**config.mk**
```make
export PLATFORM = asap7
export DESIGN_NAME = uart_mem_dump_flat
export DESIGN_NICKNAME = d
export VERILOG_FILES = /design/src/rtl/uart_pkg.sv /design/src/rtl/uart_mem_dump_if.sv /design/src/rtl/uart_tx_byte.sv /design/src/rtl/uart_mem_dump.sv /design/src/flat_wrapper.sv
export SDC_FILE = /design/constraint.sdc
export NUM_CORES = 1
export LEC_CHECK = 0
export ABC_CLOCK_PERIOD_IN_PS = 298
export BUFFER_PORTS_ARGS = -buffer_cell BUFx2_ASAP7_75t_R
export CAP_MARGIN = 10
export CORE_MARGIN = 1
export CORE_UTILIZATION = 44
export CORNER = BC
export DETAILED_ROUTE_END_ITERATION = 8
export MAX_ROUTING_LAYER = M5
export PLACE_DENSITY = 0.65
export SETUP_SLACK_MARGIN = 10.0
export SLEW_MARGIN = 20
export SYNTH_ARGS = -nofsm -noshare
export SYNTH_HDL_FRONTEND = slang
export SYNTH_SLANG_ARGS = --single-unit
```
**constraint.sdc**
```tcl
# times in ps, capacitances in fF
create_clock -name upg_clk_i -period 298 [get_ports upg_clk_i]
set_clock_uncertainty 20 [all_clocks]
set_input_delay 29.8 -clock upg_clk_i [delete_from_list [all_inputs] [get_ports upg_clk_i]]
set_output_delay 29.8 -clock upg_clk_i [all_outputs]
set_load 1 [all_outputs]
```
**src/rtl/uart_pkg.sv**
```systemverilog
// Shared definitions for the UART memory dump path: frame constants and
// the state encodings of the word sequencer and the byte serializer.
package uart_pkg;

    localparam logic START_BIT      = 1'b0;
    localparam logic STOP_BIT       = 1'b1;
    localparam int   DATA_BITS      = 8;
    localparam int   BYTES_PER_WORD = 4;

    // The sequencer owns fetch and word bookkeeping; while a word is on the
    // wire it sits in SEND and the serializer walks START/DATA/STOP itself.
    typedef enum logic [2:0] {
        IDLE,
        FETCH,
        WAIT,
        LOAD,
        SEND,
        FIN
    } dump_state_e;

    typedef enum logic [1:0] {
        TX_IDLE,
        TX_START,
        TX_DATA,
        TX_STOP
    } tx_state_e;

endpackage

```
**src/rtl/uart_mem_dump_if.sv**
```systemverilog
// Word read port between the dump engine and the upg side of data memory.
// The memory answers one clock after the read strobe.
interface uart_mem_dump_if #(
    parameter int ADDR_W = 14
) ();

    logic [ADDR_W-1:0] adr;
    logic              re;
    logic [31:0]       dat;

    modport master (
        output adr,
        output re,
        input  dat
    );

    modport slave (
        input  adr,
        input  re,
        output dat
    );

endinterface

```
**src/rtl/uart_tx_byte.sv**
```systemverilog
// 8N1 byte serializer with a valid/ready input. Ready is raised both when
// idle and in the final cycle of a stop bit, so a byte offered then starts
// its start bit with no idle gap between frames.
module uart_tx_byte
    import uart_pkg::*;
#(
    parameter int CLKS_PER_BIT = 87
) (
    input  logic       clk_i,
    input  logic       rst_i,
    input  logic       in_valid_i,
    input  logic [7:0] in_data_i,
    output logic       in_ready_o,
    output logic       tx_o
);

    localparam int BAUD_W = (CLKS_PER_BIT > 1) ? $clog2(CLKS_PER_BIT) : 1;
    localparam logic [BAUD_W-1:0] BAUD_LAST = BAUD_W'(CLKS_PER_BIT - 1);
    localparam logic [2:0]        BIT_LAST  = 3'(DATA_BITS - 1);

    tx_state_e         state_q, state_d;
    logic [BAUD_W-1:0] baud_q, baud_d;
    logic [2:0]        bitIdx_q, bitIdx_d;
    logic [7:0]        shift_q, shift_d;
    logic              tx_q, tx_d;
    logic              baudTick;
    logic              ready;

    assign baudTick   = (baud_q == BAUD_LAST);
    assign in_ready_o = ready;
    assign tx_o       = tx_q;

    // Serializer state, baud counter, bit counter and line register.
    always_ff @(posedge clk_i) begin
        if (rst_i) begin
            state_q  <= TX_IDLE;
            baud_q   <= '0;
            bitIdx_q <= '0;
            shift_q  <= '0;
            tx_q     <= STOP_BIT;
        end else begin
            state_q  <= state_d;
            baud_q   <= baud_d;
            bitIdx_q <= bitIdx_d;
            shift_q  <= shift_d;
            tx_q     <= tx_d;
        end
    end

    // Each bit is held while the baud counter runs 0..CLKS_PER_BIT-1.
    always_comb begin
        state_d  = state_q;
        baud_d   = baud_q;
        bitIdx_d = bitIdx_q;
        shift_d  = shift_q;
        tx_d     = tx_q;
        ready    = 1'b0;

        case (state_q)
            TX_IDLE: begin
                ready = 1'b1;
                tx_d  = STOP_BIT;
            end
            TX_START: begin
                if (baudTick) begin
                    baud_d   = '0;
                    bitIdx_d = '0;
                    tx_d     = shift_q[0];
                    state_d  = TX_DATA;
                end else begin
                    baud_d = baud_q + BAUD_W'(1);
                end
            end
            TX_DATA: begin
                if (baudTick) begin
                    baud_d = '0;
                    if (bitIdx_q == BIT_LAST) begin
                        tx_d    = STOP_BIT;
                        state_d = TX_STOP;
                    end else begin
                        bitIdx_d = bitIdx_q + 3'd1;
                        shift_d  = shift_q >> 1;
                        tx_d     = shift_q[1];
                    end
                end else begin
                    baud_d = baud_q + BAUD_W'(1);
                end
            end
            TX_STOP: begin
                if (baudTick) begin
                    ready   = 1'b1;
                    baud_d  = '0;
                    tx_d    = STOP_BIT;
                    state_d = TX_IDLE;
                end else begin
                    baud_d = baud_q + BAUD_W'(1);
                end
            end
            default: begin
                state_d = TX_IDLE;
                tx_d    = STOP_BIT;
            end
        endcase

        if (ready && in_valid_i) begin
            state_d = TX_START;
            shift_d = in_data_i;
            baud_d  = '0;
            tx_d    = START_BIT;
        end
    end

endmodule

```
**src/rtl/uart_mem_dump.sv**
```systemverilog
// Streams a window of data memory out on upg_tx, one 32-bit word at a time,
// least-significant byte first, so the host can verify what was programmed.
module uart_mem_dump
    import uart_pkg::*;
#(
    parameter int CLKS_PER_BIT = 87,
    parameter int ADDR_W       = 14,
    parameter int CNT_W        = 15
) (
    input  logic              upg_clk_i,
    input  logic              upg_rst_i,
    input  logic              start_i,
    input  logic [ADDR_W-1:0] base_adr_i,
    input  logic [CNT_W-1:0]  count_i,
    uart_mem_dump_if.master   mem,
    output logic              upg_tx_o,
    output logic              busy_o,
    output logic              done_o
);

    localparam logic [1:0] LAST_BYTE = 2'(BYTES_PER_WORD - 1);

    dump_state_e       state_q, state_d;
    logic [ADDR_W-1:0] addr_q, addr_d;
    logic [CNT_W-1:0]  remain_q, remain_d;
    logic [31:0]       word_q, word_d;
    logic [1:0]        byteIdx_q, byteIdx_d;
    logic              txValid;
    logic [7:0]        txByte;
    logic              txReady;

    uart_tx_byte #(
        .CLKS_PER_BIT(CLKS_PER_BIT)
    ) u_tx (
        .clk_i     (upg_clk_i),
        .rst_i     (upg_rst_i),
        .in_valid_i(txValid),
        .in_data_i (txByte),
        .in_ready_o(txReady),
        .tx_o      (upg_tx_o)
    );

    assign mem.adr = addr_q;
    assign mem.re  = (state_q == FETCH);
    assign busy_o  = (state_q != IDLE);
    assign done_o  = (state_q == FIN);

    // Sequencer state plus the latched window and the word being sent.
    always_ff @(posedge upg_clk_i) begin
        if (upg_rst_i) begin
            state_q   <= IDLE;
            addr_q    <= '0;
            remain_q  <= '0;
            word_q    <= '0;
            byteIdx_q <= '0;
        end else begin
            state_q   <= state_d;
            addr_q    <= addr_d;
            remain_q  <= remain_d;
            word_q    <= word_d;
            byteIdx_q <= byteIdx_d;
        end
    end

    // Byte 0 goes straight from the memory bus in LOAD; the rest are shifted
    // out of word_q each time the serializer can take another byte.
    always_comb begin
        state_d   = state_q;
        addr_d    = addr_q;
        remain_d  = remain_q;
        word_d    = word_q;
        byteIdx_d = byteIdx_q;
        txValid   = 1'b0;
        txByte    = word_q[7:0];

        case (state_q)
            IDLE: begin
                if (start_i) begin
                    if (count_i != '0) begin
                        addr_d   = base_adr_i;
                        remain_d = count_i;
                        state_d  = FETCH;
                    end else begin
                        state_d = FIN;
                    end
                end
            end
            FETCH: begin
                state_d = WAIT;
            end
            WAIT: begin
                state_d = LOAD;
            end
            LOAD: begin
                txValid = 1'b1;
                txByte  = mem.dat[7:0];
                if (txReady) begin
                    word_d    = mem.dat >> 8;
                    byteIdx_d = '0;
                    state_d   = SEND;
                end
            end
            SEND: begin
                if (txReady) begin
                    if (byteIdx_q != LAST_BYTE) begin
                        txValid   = 1'b1;
                        word_d    = word_q >> 8;
                        byteIdx_d = byteIdx_q + 2'd1;
                    end else if (remain_q > CNT_W'(1)) begin
                        remain_d = remain_q - CNT_W'(1);
                        addr_d   = addr_q + ADDR_W'(1);
                        state_d  = FETCH;
                    end else begin
                        state_d = FIN;
                    end
                end
            end
            FIN: begin
                state_d = IDLE;
            end
            default: begin
                state_d = IDLE;
            end
        endcase
    end

endmodule

```
**src/flat_wrapper.sv**
```systemverilog
// flat-port wrapper written by rule: the top's interface ports become plain ports
module uart_mem_dump_flat import uart_pkg::*;
#(
    parameter int CLKS_PER_BIT = 87,
    parameter int ADDR_W       = 14,
    parameter int CNT_W        = 15
)
  (upg_clk_i, upg_rst_i, start_i, base_adr_i, count_i, upg_tx_o, busy_o, done_o, mem_adr, mem_re, mem_dat);
  uart_mem_dump_if #(.ADDR_W(ADDR_W)) mem_i ();
  input  logic upg_clk_i;
  input  logic upg_rst_i;
  input  logic start_i;
  input  logic [ADDR_W-1:0] base_adr_i;
  input  logic [CNT_W-1:0] count_i;
  output logic upg_tx_o;
  output logic busy_o;
  output logic done_o;
  output wire logic [$bits(mem_i.adr)-1:0] mem_adr;
  output wire logic [$bits(mem_i.re)-1:0] mem_re;
  input wire logic [$bits(mem_i.dat)-1:0] mem_dat;
  assign mem_adr = mem_i.adr;
  assign mem_re = mem_i.re;
  assign mem_i.dat = mem_dat;
  uart_mem_dump #(.CLKS_PER_BIT(CLKS_PER_BIT), .ADDR_W(ADDR_W), .CNT_W(CNT_W)) u_core (.upg_clk_i(upg_clk_i), .upg_rst_i(upg_rst_i), .start_i(start_i), .base_adr_i(base_adr_i), .count_i(count_i), .mem(mem_i), .upg_tx_o(upg_tx_o), .busy_o(busy_o), .done_o(done_o));
endmodule
```
==> flow_metrics.tcl, run 1 <==
set metrics [dict create \
    status "completed" \
    finalCritPeriodShare_pct 92.3 \
    grt_pass1_wl_um 2460 \
    p_leak_nw 48.9 \
    ys_types 38 \
    final-setup-viol-count 0 \
    finalMaxSlewViolations 0 \
    vias 5603 \
    crit_chain "INVx2 -> AND2x2 -> AO21x1 -> BUFx3 -> OR3x1 -> AO32x1 -> BUFx2" \
    worstSetupEndpointType "register" \
    dieArea_sq_um 210 \
    io_buffers 81 \
    power_mw 1.90 \
    cts.clk_slew.worst_paths_ps 22 \
    grt_pass1_vias 5283 \
    num-nets-final 757 \
    gp_congestion 0.601 \
    min_period_ps 275 \
    cts_sinks 79 \
    cts_setup_buffers 0 \
    required_ps 327 \
    wl_m2_um 611 \
    drtAntennaViolNets 0 \
    chipWidth_um 14.5 \
    io_pins 82 \
    route.m3.wl_um 713 \
    totalWireLength_um 1500 \
    fmax_ghz 3.64 \
    groute.usage.overall_pct 11.5 \
    syn_inst 530 \
    yosys_register_bits 79 \
    fillers 783 \
    cp_num_buf_inv 3 \
    final_util_pct 56.0 \
    syn_area_per_cell_sq_um 0.129 \
    gr-total-overflow 0 \
    worst_path_largest_cell_delay_ps 68 \
    dieHeight_um 14.5 \
    clockRootBuffer "BUFx4" \
    area_growth_pct 23.4 \
    start_util_pct 45.4 \
    crit_type "register to register" \
    reg2regPathDepth 7 \
    worstHoldEndpoint "u_core.remain_q[12]$_SDFFE_PP0P_" \
    finalHoldViolCount 0 \
    diodes 0 \
    rrSetupSlack_ps 23 \
    core-area_sq_um 151 \
    drv_cap 0 \
    cts_resized 0 \
    synthTopCellsByArea "DFFHQNx1, OR3x1, OA211x2" \
    cts_tree "done" \
    cts_inserted_buffers 9 \
    grt_max_degree 33 \
    wl_m4_um 131 \
    r2r_start "u_core.state_q[2]$_SDFFE_PP0P_" \
    netlist_area_sq_um 68.5 \
    yosys_warnings 1 \
    synth_nets 594 \
    cp-start-kind "register" \
    first_pass_iters 3 \
    clockBufferDepth 2 \
    synth_top_area_share_pct 33.6 \
    dp_hpwl_um 1020 \
    cpLargestDelayFamily "buffers and inverters" \
    r2r_end "u_core.mem.adr[8]$_SDFFE_PP0P_" \
    irDropWorstVdd_v 0.00581 \
    hp-class "input pin to register" \
    synth_top_cell_by_area "DFFHQNx1" \
    arrival_ps 304 \
    slew_headroom_pct 66.6 \
    drc_errors 0 \
    cts-htree-levels 3 \
    synth_flop_cell "DFFHQNx1" \
    crit_fanout 13 \
    routed_via_density 7.11 \
    rows 45 \
    hold_start "count_i[12]" \
    powerDensity_nw_per_um2 22500 \
    async_flop_share_pct 0 \
    tns_ps 0 \
    worstMarginPinSlew_ps 107 \
    slowest_stage "DFFHQNx1" \
    wl_per_cell_um 1.90 \
    holdPathStages 4 \
    drive_gt1_share_pct 41.5 \
    clk_latency_ps 49 \
    drtIter0Drc 138 \
    rsz0062_at_grt "false" \
    ys_seq_area_share_pct 33.6 \
]
[layer usage]
| metal | vias up | track usage (%) | share of wire [%] |
|---|---|---|---|
| M1 | 2268 | - | - |
| M2 | 2998 | 20.9 | 41 |
| M3 | 292 | 17.1 | 48 |
| M4 | 45 | 2.36 | 8.7 |
| M5 | 0 | 2.67 | 2.8 |
| M6 | 0 | - | 0 |
| M7 | - | - | 0 |
[cell type report]
cell class / count / area (sq um) / share of cell area (%)
Multi-Input combinational cell: 355 / 39.4 / 46.6
Sequential cell: 79 / 23.0 / 27.2
Timing Repair Buffer: 196 / 14.7 / 17.3
Tap cell: 90 / 2.62 / 3.10
Inverter: 52 / 2.29 / 2.71
Clock buffer: 12 / 1.87 / 2.21
Clock inverter: 4 / 0.700 / 0.828
[cells in the mapped netlist, types with 11 or more instances]
master	n
OAI22x1	11
OR3x1	43
AO32x1	22
OA21x2	12
NOR2x1	34
DFFHQNx1	79
BUFx3	13
AND3x1	23
AOI221x1	12
AND4x1	13
AOI211x1	18
BUFx2	24
OA211x2	29
AOI21x1	20
AO21x1	28
INVx1	51
AND2x2	12
NAND2x1	27
[state kept, by name, indices dropped and copies added (netlist names), 3 cells and up]
| signal | count |
|---|---|
| u_core.mem.adr | 14 |
| u_core.state_q | 3 |
| u_core.u_tx.baud_q | 7 |
| u_core.u_tx.shift_q | 8 |
| u_core.word_q | 24 |
| u_core.u_tx.bitIdx_q | 3 |
| u_core.remain_q | 15 |
[stage by stage]
stage,instance area (sq um),setup WS (ps),hold slack [ps],std cells
after floorplan,68.5,72.2,11.2,530
after global placement,74.8,37.6,14.7,673
after detailed placement,74.8,29.8,14.7,673
after CTS,84.2,20.4,0.00196,784
after global routing,84.5,14.2,0.0633,788
final,84.5,23.0,1.41,788
[worst max path at each step]
stage	startpoint	slack, ps	end	cells past startpoint
finish	u_core.state_q[2]$_SDFFE_PP0P_	23	u_core.mem.adr[8]$_SDFFE_PP0P_	7
floorplan	u_core.remain_q[4]$_SDFFE_PP0P_	72	u_core.remain_q[12]$_SDFFE_PP0P_	7
global placement	u_core.state_q[2]$_SDFFE_PP0P_	38	u_core.mem.adr[1]$_SDFFE_PP0P_	5
CTS	u_core.state_q[2]$_SDFFE_PP0P_	20	u_core.mem.adr[6]$_SDFFE_PP0P_	6
detailed placement	u_core.state_q[2]$_SDFFE_PP0P_	30	u_core.mem.adr[6]$_SDFFE_PP0P_	5
global route	u_core.state_q[2]$_SDFFE_PP0P_	14	u_core.mem.adr[8]$_SDFFE_PP0P_	7
[repair_timing]
action	CTS	global route
setup endpoints to repair	0	3
hold buffers	95	3
endpoints found under the hold margin	55	3
[layout by cell type (no fill, tap or decap), drive strengths merged, types with 6 or more instances in the layout]
cell type / synthesis / final
AND2: 13 / 13
AND3: 23 / 23
AND4: 13 / 13
AO21: 28 / 28
AO22: 7 / 7
AO32: 22 / 22
AOI21: 20 / 20
AOI211: 18 / 18
AOI221: 12 / 12
BUF: 45 / 208
DFFHQN: 79 / 79
INV: 52 / 55
NAND2: 28 / 28
NOR2: 35 / 36
OA21: 12 / 12
OA211: 29 / 29
OA22: 6 / 6
OAI22: 11 / 11
OR3: 45 / 45
OR4: 8 / 8
[worst reg2reg max path, stage by stage (launching register included)]
cell and delay (ps):
DFFHQNx1 68, INVx2 28, AND2x2 26, AO21x1 38, BUFx3 32, OR3x1 27, AO32x1 23, BUFx2 14
[where the power goes]
group	total (mW)	switching (mW)	internal, mW
combinational	0.789	0.410	0.379
sequential	0.760	0.137	0.623
clock	0.349	0.170	0.179
total	1.90	0.717	1.18
[logic make-up after synthesis]
kind of cell / synth area share, %
compound gates: 31.9
xor+xnor: 0.936
buf+inv: 9.13
flops: 33.6
simple gates: 24.4
No activity file was read; power rests on OpenSTA's default activity.
==> run 2: changes to the inputs <==
--- a/config.mk
+++ b/config.mk
@@ -5,15 +5,16 @@
 export SDC_FILE = /design/constraint.sdc
 export NUM_CORES = 1
 export LEC_CHECK = 0
-export ABC_CLOCK_PERIOD_IN_PS = 298
+export ABC_CLOCK_PERIOD_IN_PS = 220
 export BUFFER_PORTS_ARGS = -buffer_cell BUFx2_ASAP7_75t_R
 export CAP_MARGIN = 10
 export CORE_MARGIN = 1
 export CORE_UTILIZATION = 44
 export CORNER = BC
 export DETAILED_ROUTE_END_ITERATION = 8
+export GPL_ROUTABILITY_DRIVEN = 1
 export MAX_ROUTING_LAYER = M5
-export PLACE_DENSITY = 0.65
+export PLACE_DENSITY = 0.67
 export SETUP_SLACK_MARGIN = 10.0
 export SLEW_MARGIN = 20
 export SYNTH_ARGS = -nofsm -noshare
==> constraint.sdc (replaced) <==
# times in ps, capacitances in fF
create_clock -name upg_clk_i -period 220 [get_ports upg_clk_i]
set_clock_uncertainty 20 [all_clocks]
set_input_delay 22 -clock upg_clk_i [delete_from_list [all_inputs] [get_ports upg_clk_i]]
set_output_delay 22 -clock upg_clk_i [all_outputs]
set_load 1 [all_outputs]
==> run 2 against run 1 <==
  * The run now ends with setup timing unresolved
  * Via count up 13%
  * Global-route usage up 1.7 points
  * Sequential share of layout area down 3.6 points
  * Fmax up 22%
  * Cell count up 16%
  * Sequential cell count unchanged
==> flow_metrics.tcl, run 2 (synthesized netlist as in run 1, its figures left out) <==
set metrics [dict create \
    rows 45 \
    placed_area_sq_um 80.4 \
    worst_slack_ps -5.85 \
    cts_inserted_buffers 9 \
    cts-htree-levels 3 \
    chipWidth_um 14.5 \
    io_buffers 81 \
    cts.clk_slew.worst_paths_ps 22 \
    drv_cap 0 \
    violations "setup timing" \
    min_period_ps 226 \
    drtAntennaViolNets 0 \
    hp-class "input pin to register" \
    clockRootBuffer "BUFx4" \
    layout_common_cells "BUFx2, DFFHQNx1, BUFx3" \
    cts_tree "done" \
    clockBufferDepth 2 \
    slew_headroom_pct 69.6 \
    vias 6319 \
    r2r_end "u_core.mem.adr[2]$_SDFFE_PP0P_" \
    internal_power_mw 1.92 \
    hold_start "base_adr_i[4]" \
    clk_latency_ps 50 \
    worstHoldEndpoint "u_core.mem.adr[4]$_SDFFE_PP0P_" \
    rrSetupSlack_ps -6 \
    start_util_pct 45.4 \
    num-nets-final 884 \
    reg2regPathDepth 7 \
    required_ps 236 \
    grt_pass1_vias 6233 \
    dieHeight_um 14.5 \
    worstMarginPinSlew_ps 97.3 \
    crit_type "register to register" \
    switching_share_pct 35.6 \
    rsz0062_at_grt "true" \
    fillers 742 \
    gp_congestion 0.621 \
    dieArea_sq_um 210 \
    hold_slack_ps 1.65 \
    drtIter0Drc 130 \
    pwr-share-seq_pct 32.9 \
    final-setup-viol-count 30 \
    holdPathStages 6 \
    irDropWorstVdd_v 0.00813 \
    comb_power_share_pct 49.6 \
    fmax_ghz 4.43 \
    r2r_start "u_core.remain_q[9]$_SDFFE_PP0P_" \
    tns_ps -91.4 \
    largest_register "u_core.word_q" \
    drive_gt1_share_pct 51.9 \
    gr-total-overflow 0 \
    area_growth_pct 42.6 \
    cp-start-kind "register" \
    clkPwrFrac_pct 17.5 \
    final_util_pct 64.8 \
    final_common_cell "BUFx2" \
    crit_fanout 6 \
    routed_via_density 6.91 \
    status "complete, but fails checks" \
    groute.usage.overall_pct 13.2 \
    drc_errors 0 \
    finalHoldViolCount 0 \
    diodes 0 \
    stdcell_count 915 \
    io_pins 82 \
    fin_area_sq_um 97.7 \
    dp_slack_ps -9.97 \
    grt_max_degree 37 \
    p_leak_nw 65.2 \
    dp_cells 728 \
    finalMaxSlewViolations 0 \
    powerDensity_nw_per_um2 30600 \
    power_switching_mw 1.06 \
    dp_hpwl_um 1120 \
    arrival_ps 241 \
    core-area_sq_um 151 \
    cts_sinks 79 \
    wl_per_cell_um 1.91 \
    totalWireLength_um 1750 \
    largest_reg_flops 24 \
    finalCritPeriodShare_pct 103 \
    power_mw 2.99 \
    grt_pass1_wl_um 2830 \
    first_pass_iters 4 \
    worstSetupEndpointType "register" \
]
==> run 2: final cells by class <==
type | count | area (sq um) | area share (%)
clock inverters | 4 | 0.627 | 0.642
multi-input cells | 355 | 39.7 | 40.6
inverters | 52 | 2.35 | 2.40
clock buffers | 12 | 2.23 | 2.28
flip-flops and latches | 79 | 23.1 | 23.6
repair buffers | 323 | 27.1 | 27.8
well taps | 90 | 2.62 | 2.69
==> run 2: power groups by stage <==
stage,clock [mW],sequential [mW],combinational [mW]
detailed placement,0,1.01,1.24
global route,0.541,0.992,1.54
finish,0.523,0.981,1.48
floorplan,0,0.999,0.951
CTS,0.525,0.981,1.42
global placement,0,1.01,1.23
==> run 2: worst max-delay path by stage <==
stage / slack (ps) / start / endpoint
detailed placement: -10 / u_core.remain_q[4]$_SDFFE_PP0P_ / u_core.remain_q[4]$_SDFFE_PP0P_
floorplan: -1 / u_core.remain_q[4]$_SDFFE_PP0P_ / u_core.remain_q[1]$_SDFFE_PP0P_
global placement: -9 / u_core.remain_q[4]$_SDFFE_PP0P_ / u_core.remain_q[4]$_SDFFE_PP0P_
CTS: -3 / u_core.state_q[0]$_SDFFE_PP0P_ / u_core.mem.adr[1]$_SDFFE_PP0P_
global route: -10 / u_core.state_q[1]$_SDFFE_PP0P_ / u_core.mem.adr[12]$_SDFFE_PP0P_
finish: -6 / u_core.remain_q[9]$_SDFFE_PP0P_ / u_core.mem.adr[2]$_SDFFE_PP0P_
==> run 2: timing repair <==
action / 4_1_cts / 5_1_grt
gates resized for setup: 32 / 19
endpoints found under the hold margin: 66 / 0
setup endpoints to repair: 69 / 69
hold buffers: 134 / 0
setup buffers: 16 / 13
pin swaps: 19 / 29
cloned: 7 / 3
==> run 2: critical path: stages (launching register included) <==
cell      delay, ps
DFFHQNx1         52
AND4x1           29
AND2x2           19
AO32x2           30
BUFx6f           16
NOR2x2           12
BUFx4f           21
AOI221x1         12
==> run 2: layer usage <==
layer,track usage [%],vias to the layer above,wire [um]
M1,-,2522,-
M2,22.6,3430,667
M3,21.6,313,905
M4,2.34,54,129
M5,2.51,0,44
M6,-,0,0
M7,-,-,0
==> run 3: changes to the inputs <==
--- a/config.mk
+++ b/config.mk
@@ -19,4 +19,6 @@
 export SLEW_MARGIN = 20
 export SYNTH_ARGS = -nofsm -noshare
 export SYNTH_HDL_FRONTEND = slang
+export SYNTH_HIERARCHICAL = 1
+export SYNTH_MINIMUM_KEEP_SIZE = 0
 export SYNTH_SLANG_ARGS = --single-unit
==> run 3 against run 2 <==
  * Wire length shrank 1.4%
  * Highest routed layer unchanged
  * Utilization down 4.4 points
  * The flow still finishes with violations (setup timing)
  * Global-route usage fell by 0.88 points
  * Combinational power decreased by 59%
  * Largest cell class unchanged
  * Critical endpoint is now u_core/remain_q[14]$_SDFFE_PP0P_
==> flow_metrics.tcl, run 3 <==
set metrics [dict create \
    stdcell_count 936 \
    yosys_warnings 34 \
    synth_compound_area_share_pct 31.1 \
    synth_nets 633 \
    drv_cap 0 \
    clockRootBuffer "BUFx4" \
    dieHeight_um 14.9 \
    irDropWorstVdd_v 0.00553 \
    final_common_cell "BUFx2" \
    start_util_pct 44.7 \
    fmax_ghz 3.45 \
    final-setup-viol-count 74 \
    largest_register "u_core/word_q" \
    grt_pass1_vias 6189 \
    crit_fanout 21 \
    fillers 824 \
    arrival_ps 306 \
    syn_inst 569 \
    crit_type "register to register" \
    rows 47 \
    clockBufferDepth 2 \
    synth_top_area_share_pct 31.6 \
    hold_slack_ps 1.97 \
    worst_slack_ps -70.2 \
    largest_reg_flops 24 \
    first_pass_iters 4 \
    powerDensity_nw_per_um2 16700 \
    synthTopCellsByArea "DFFHQNx1, OA211x2, AOI211x1" \
    chipWidth_um 14.9 \
    status "complete, but fails checks" \
    clk_latency_ps 48 \
    violations "setup timing" \
    dieArea_sq_um 221 \
    synth_xor_area_share_pct 0.659 \
    worstMarginPinSlew_ps 73.9 \
    ys_types 43 \
    synthAdderAreaFrac_pct 0 \
    slew_headroom_pct 76.9 \
    rsz0062_at_grt "true" \
    hp-class "input pin to register" \
    synth-simple-area-share_pct 28.1 \
    cts_inserted_buffers 9 \
    io_pins 82 \
    min_period_ps 290 \
    diodes 0 \
    vias 6428 \
    drc_errors 0 \
    num-nets-final 901 \
    p_leak_nw 66.5 \
    area_growth_pct 34.9 \
    gr-total-overflow 0 \
    yosys_register_bits 79 \
    synth_comb_area_leader "compound AO/OA/AOI/OAI gates" \
    synth_top_cell_by_area "DFFHQNx1" \
    synthTopCellsByCount "DFFHQNx1, INVx1, NAND2x1" \
    syn_area_per_cell_sq_um 0.128 \
    cts-htree-levels 3 \
    groute.usage.overall_pct 12.3 \
    cts_sinks 79 \
    cp-start-kind "register" \
    cts_tree "done" \
    finalMaxSlewViolations 0 \
    seqCellArea_sq_um 23.0 \
    dp_cells 786 \
    drive_gt1_share_pct 53.0 \
    finalHoldViolCount 0 \
    ys_seq_area_share_pct 31.6 \
    routed_via_density 6.87 \
    gp_congestion 0.598 \
    multi_input_area_sq_um 44.1 \
    yosysMostFrequentCell "DFFHQNx1" \
    worstSetupEndpointType "register" \
    async_flop_share_pct 0 \
    grt_max_degree 43 \
    synth_flop_cell "DFFHQNx1" \
    dp_hpwl_um 1190 \
    netlist_area_sq_um 73.0 \
    io_buffers 81 \
    core-area_sq_um 163 \
    required_ps 236 \
    layout_common_cells "BUFx2, BUFx3, DFFHQNx1" \
    wl_per_cell_um 1.84 \
    drtAntennaViolNets 0 \
    grt_pass1_wl_um 2830 \
    totalWireLength_um 1720 \
    drtIter0Drc 215 \
    finalCritPeriodShare_pct 132 \
    cts.clk_slew.worst_paths_ps 19 \
]
-- run 3: changes by cell type in the layout (fill, tap and decap cells not counted), sizes merged, moves of 6 or more --
cell   before  now
NAND2      29   43
OA211      29   36
AO221       0    6
AOI21      20    9
AO32       22   13
AND2       13   25
OAI22      11    3
BUF       335  317
OA21       12   29
AND3       23   35
OR4         8   14
OR3        45   36
-- run 3: final timing paths --
kind | start | slack (ps) | to | cells after the start
worst max register to register | u_core/u_tx/baud_q[5]$_SDFFE_PP0P_ | -70 | u_core/remain_q[14]$_SDFFE_PP0P_ | 10
worst min register to register | u_core/word_q[8]$_SDFFE_PP0P_ | 20 | u_core/word_q[8]$_SDFFE_PP0P_ | 1
worst min-delay path | count_i[14] | 2 | u_core/remain_q[14]$_SDFFE_PP0P_ | 5
worst max-delay path | u_core/u_tx/baud_q[5]$_SDFFE_PP0P_ | -70 | u_core/remain_q[14]$_SDFFE_PP0P_ | 10
-- run 3: stage by stage --
step / setup slack [ps] / area (sq um) / util (%) / power, mW / TNS [ps]
6_report: -70.2 / 98.5 / 60.4 / 1.64 / -3565
3_5_place_dp: -70.6 / 86.2 / 52.9 / 1.22 / -3598
5_1_grt: -78.4 / 98.5 / 60.4 / 1.69 / -4081
4_1_cts: -69.7 / 97.7 / 59.9 / 1.63 / -3409
2_1_floorplan: -103 / 73.7 / - / 1.08 / -5174
3_3_place_gp: -71.0 / 86.2 / 52.9 / 1.21 / -3612
-- run 3: metal layers --
| layer | global-route usage [%] | vias up | share of wire (%) | wire, um |
|---|---|---|---|---|
| M5 | 4.18 | 0 | 5.3 | 91 |
| M7 | - | - | 0 | 0 |
| M4 | 1.75 | 80 | 5.9 | 102 |
| M6 | - | 0 | 0 | 0 |
| M3 | 19.8 | 310 | 52 | 888 |
| M2 | 20.3 | 3439 | 37 | 640 |
| M1 | - | 2599 | - | - |
-- run 3: timing repair --
item,4_1_cts,5_1_grt
pin swaps,25,12
hold buffers,118,3
setup buffers,6,6
endpoints found under the setup margin,74,77
gates resized for setup,11,7
hold endpoints to repair,66,3
gates cloned,3,0
-- run 3: area by class of cell --
cell class | count | share of cell area, %
timing repair buffer | 304 | 25.2
inverter | 47 | 2.10
tap | 94 | 2.78
clock inverter | 3 | 0.296
clock buffer | 13 | 1.48
multi-input combinational | 396 | 44.8
sequential | 79 | 23.4
-- run 3: where the power goes --
group,leakage (nW),internal [mW],switching [mW]
logic,52.2,0.328,0.281
registers,12.9,0.626,0.0379
clock network,1.36,0.166,0.205
total,66.5,1.12,0.524
-- run 3: kinds of logic (layout without fill, tap and decap cells) --
| group | Yosys count | after routing |
|---|---|---|
| AO/OA/AOI/OAI | 174 | 174 |
| AND/OR/NAND/NOR | 219 | 219 |
| XOR/XNOR | 3 | 3 |
| flip-flops | 79 | 79 |
| buffers and inverters | 94 | 367 |
-- run 3: worst max-delay path, cell delays in order (launching register included) --
cell and delay (ps):
DFFHQNx1 41, INVx1 7, OR4x1 27, OR2x6 21, OR3x1 20, NAND2x1 15, INVx2 8, OR4x1 29
AO21x2 38, OR4x1 35, AOI221x1 12
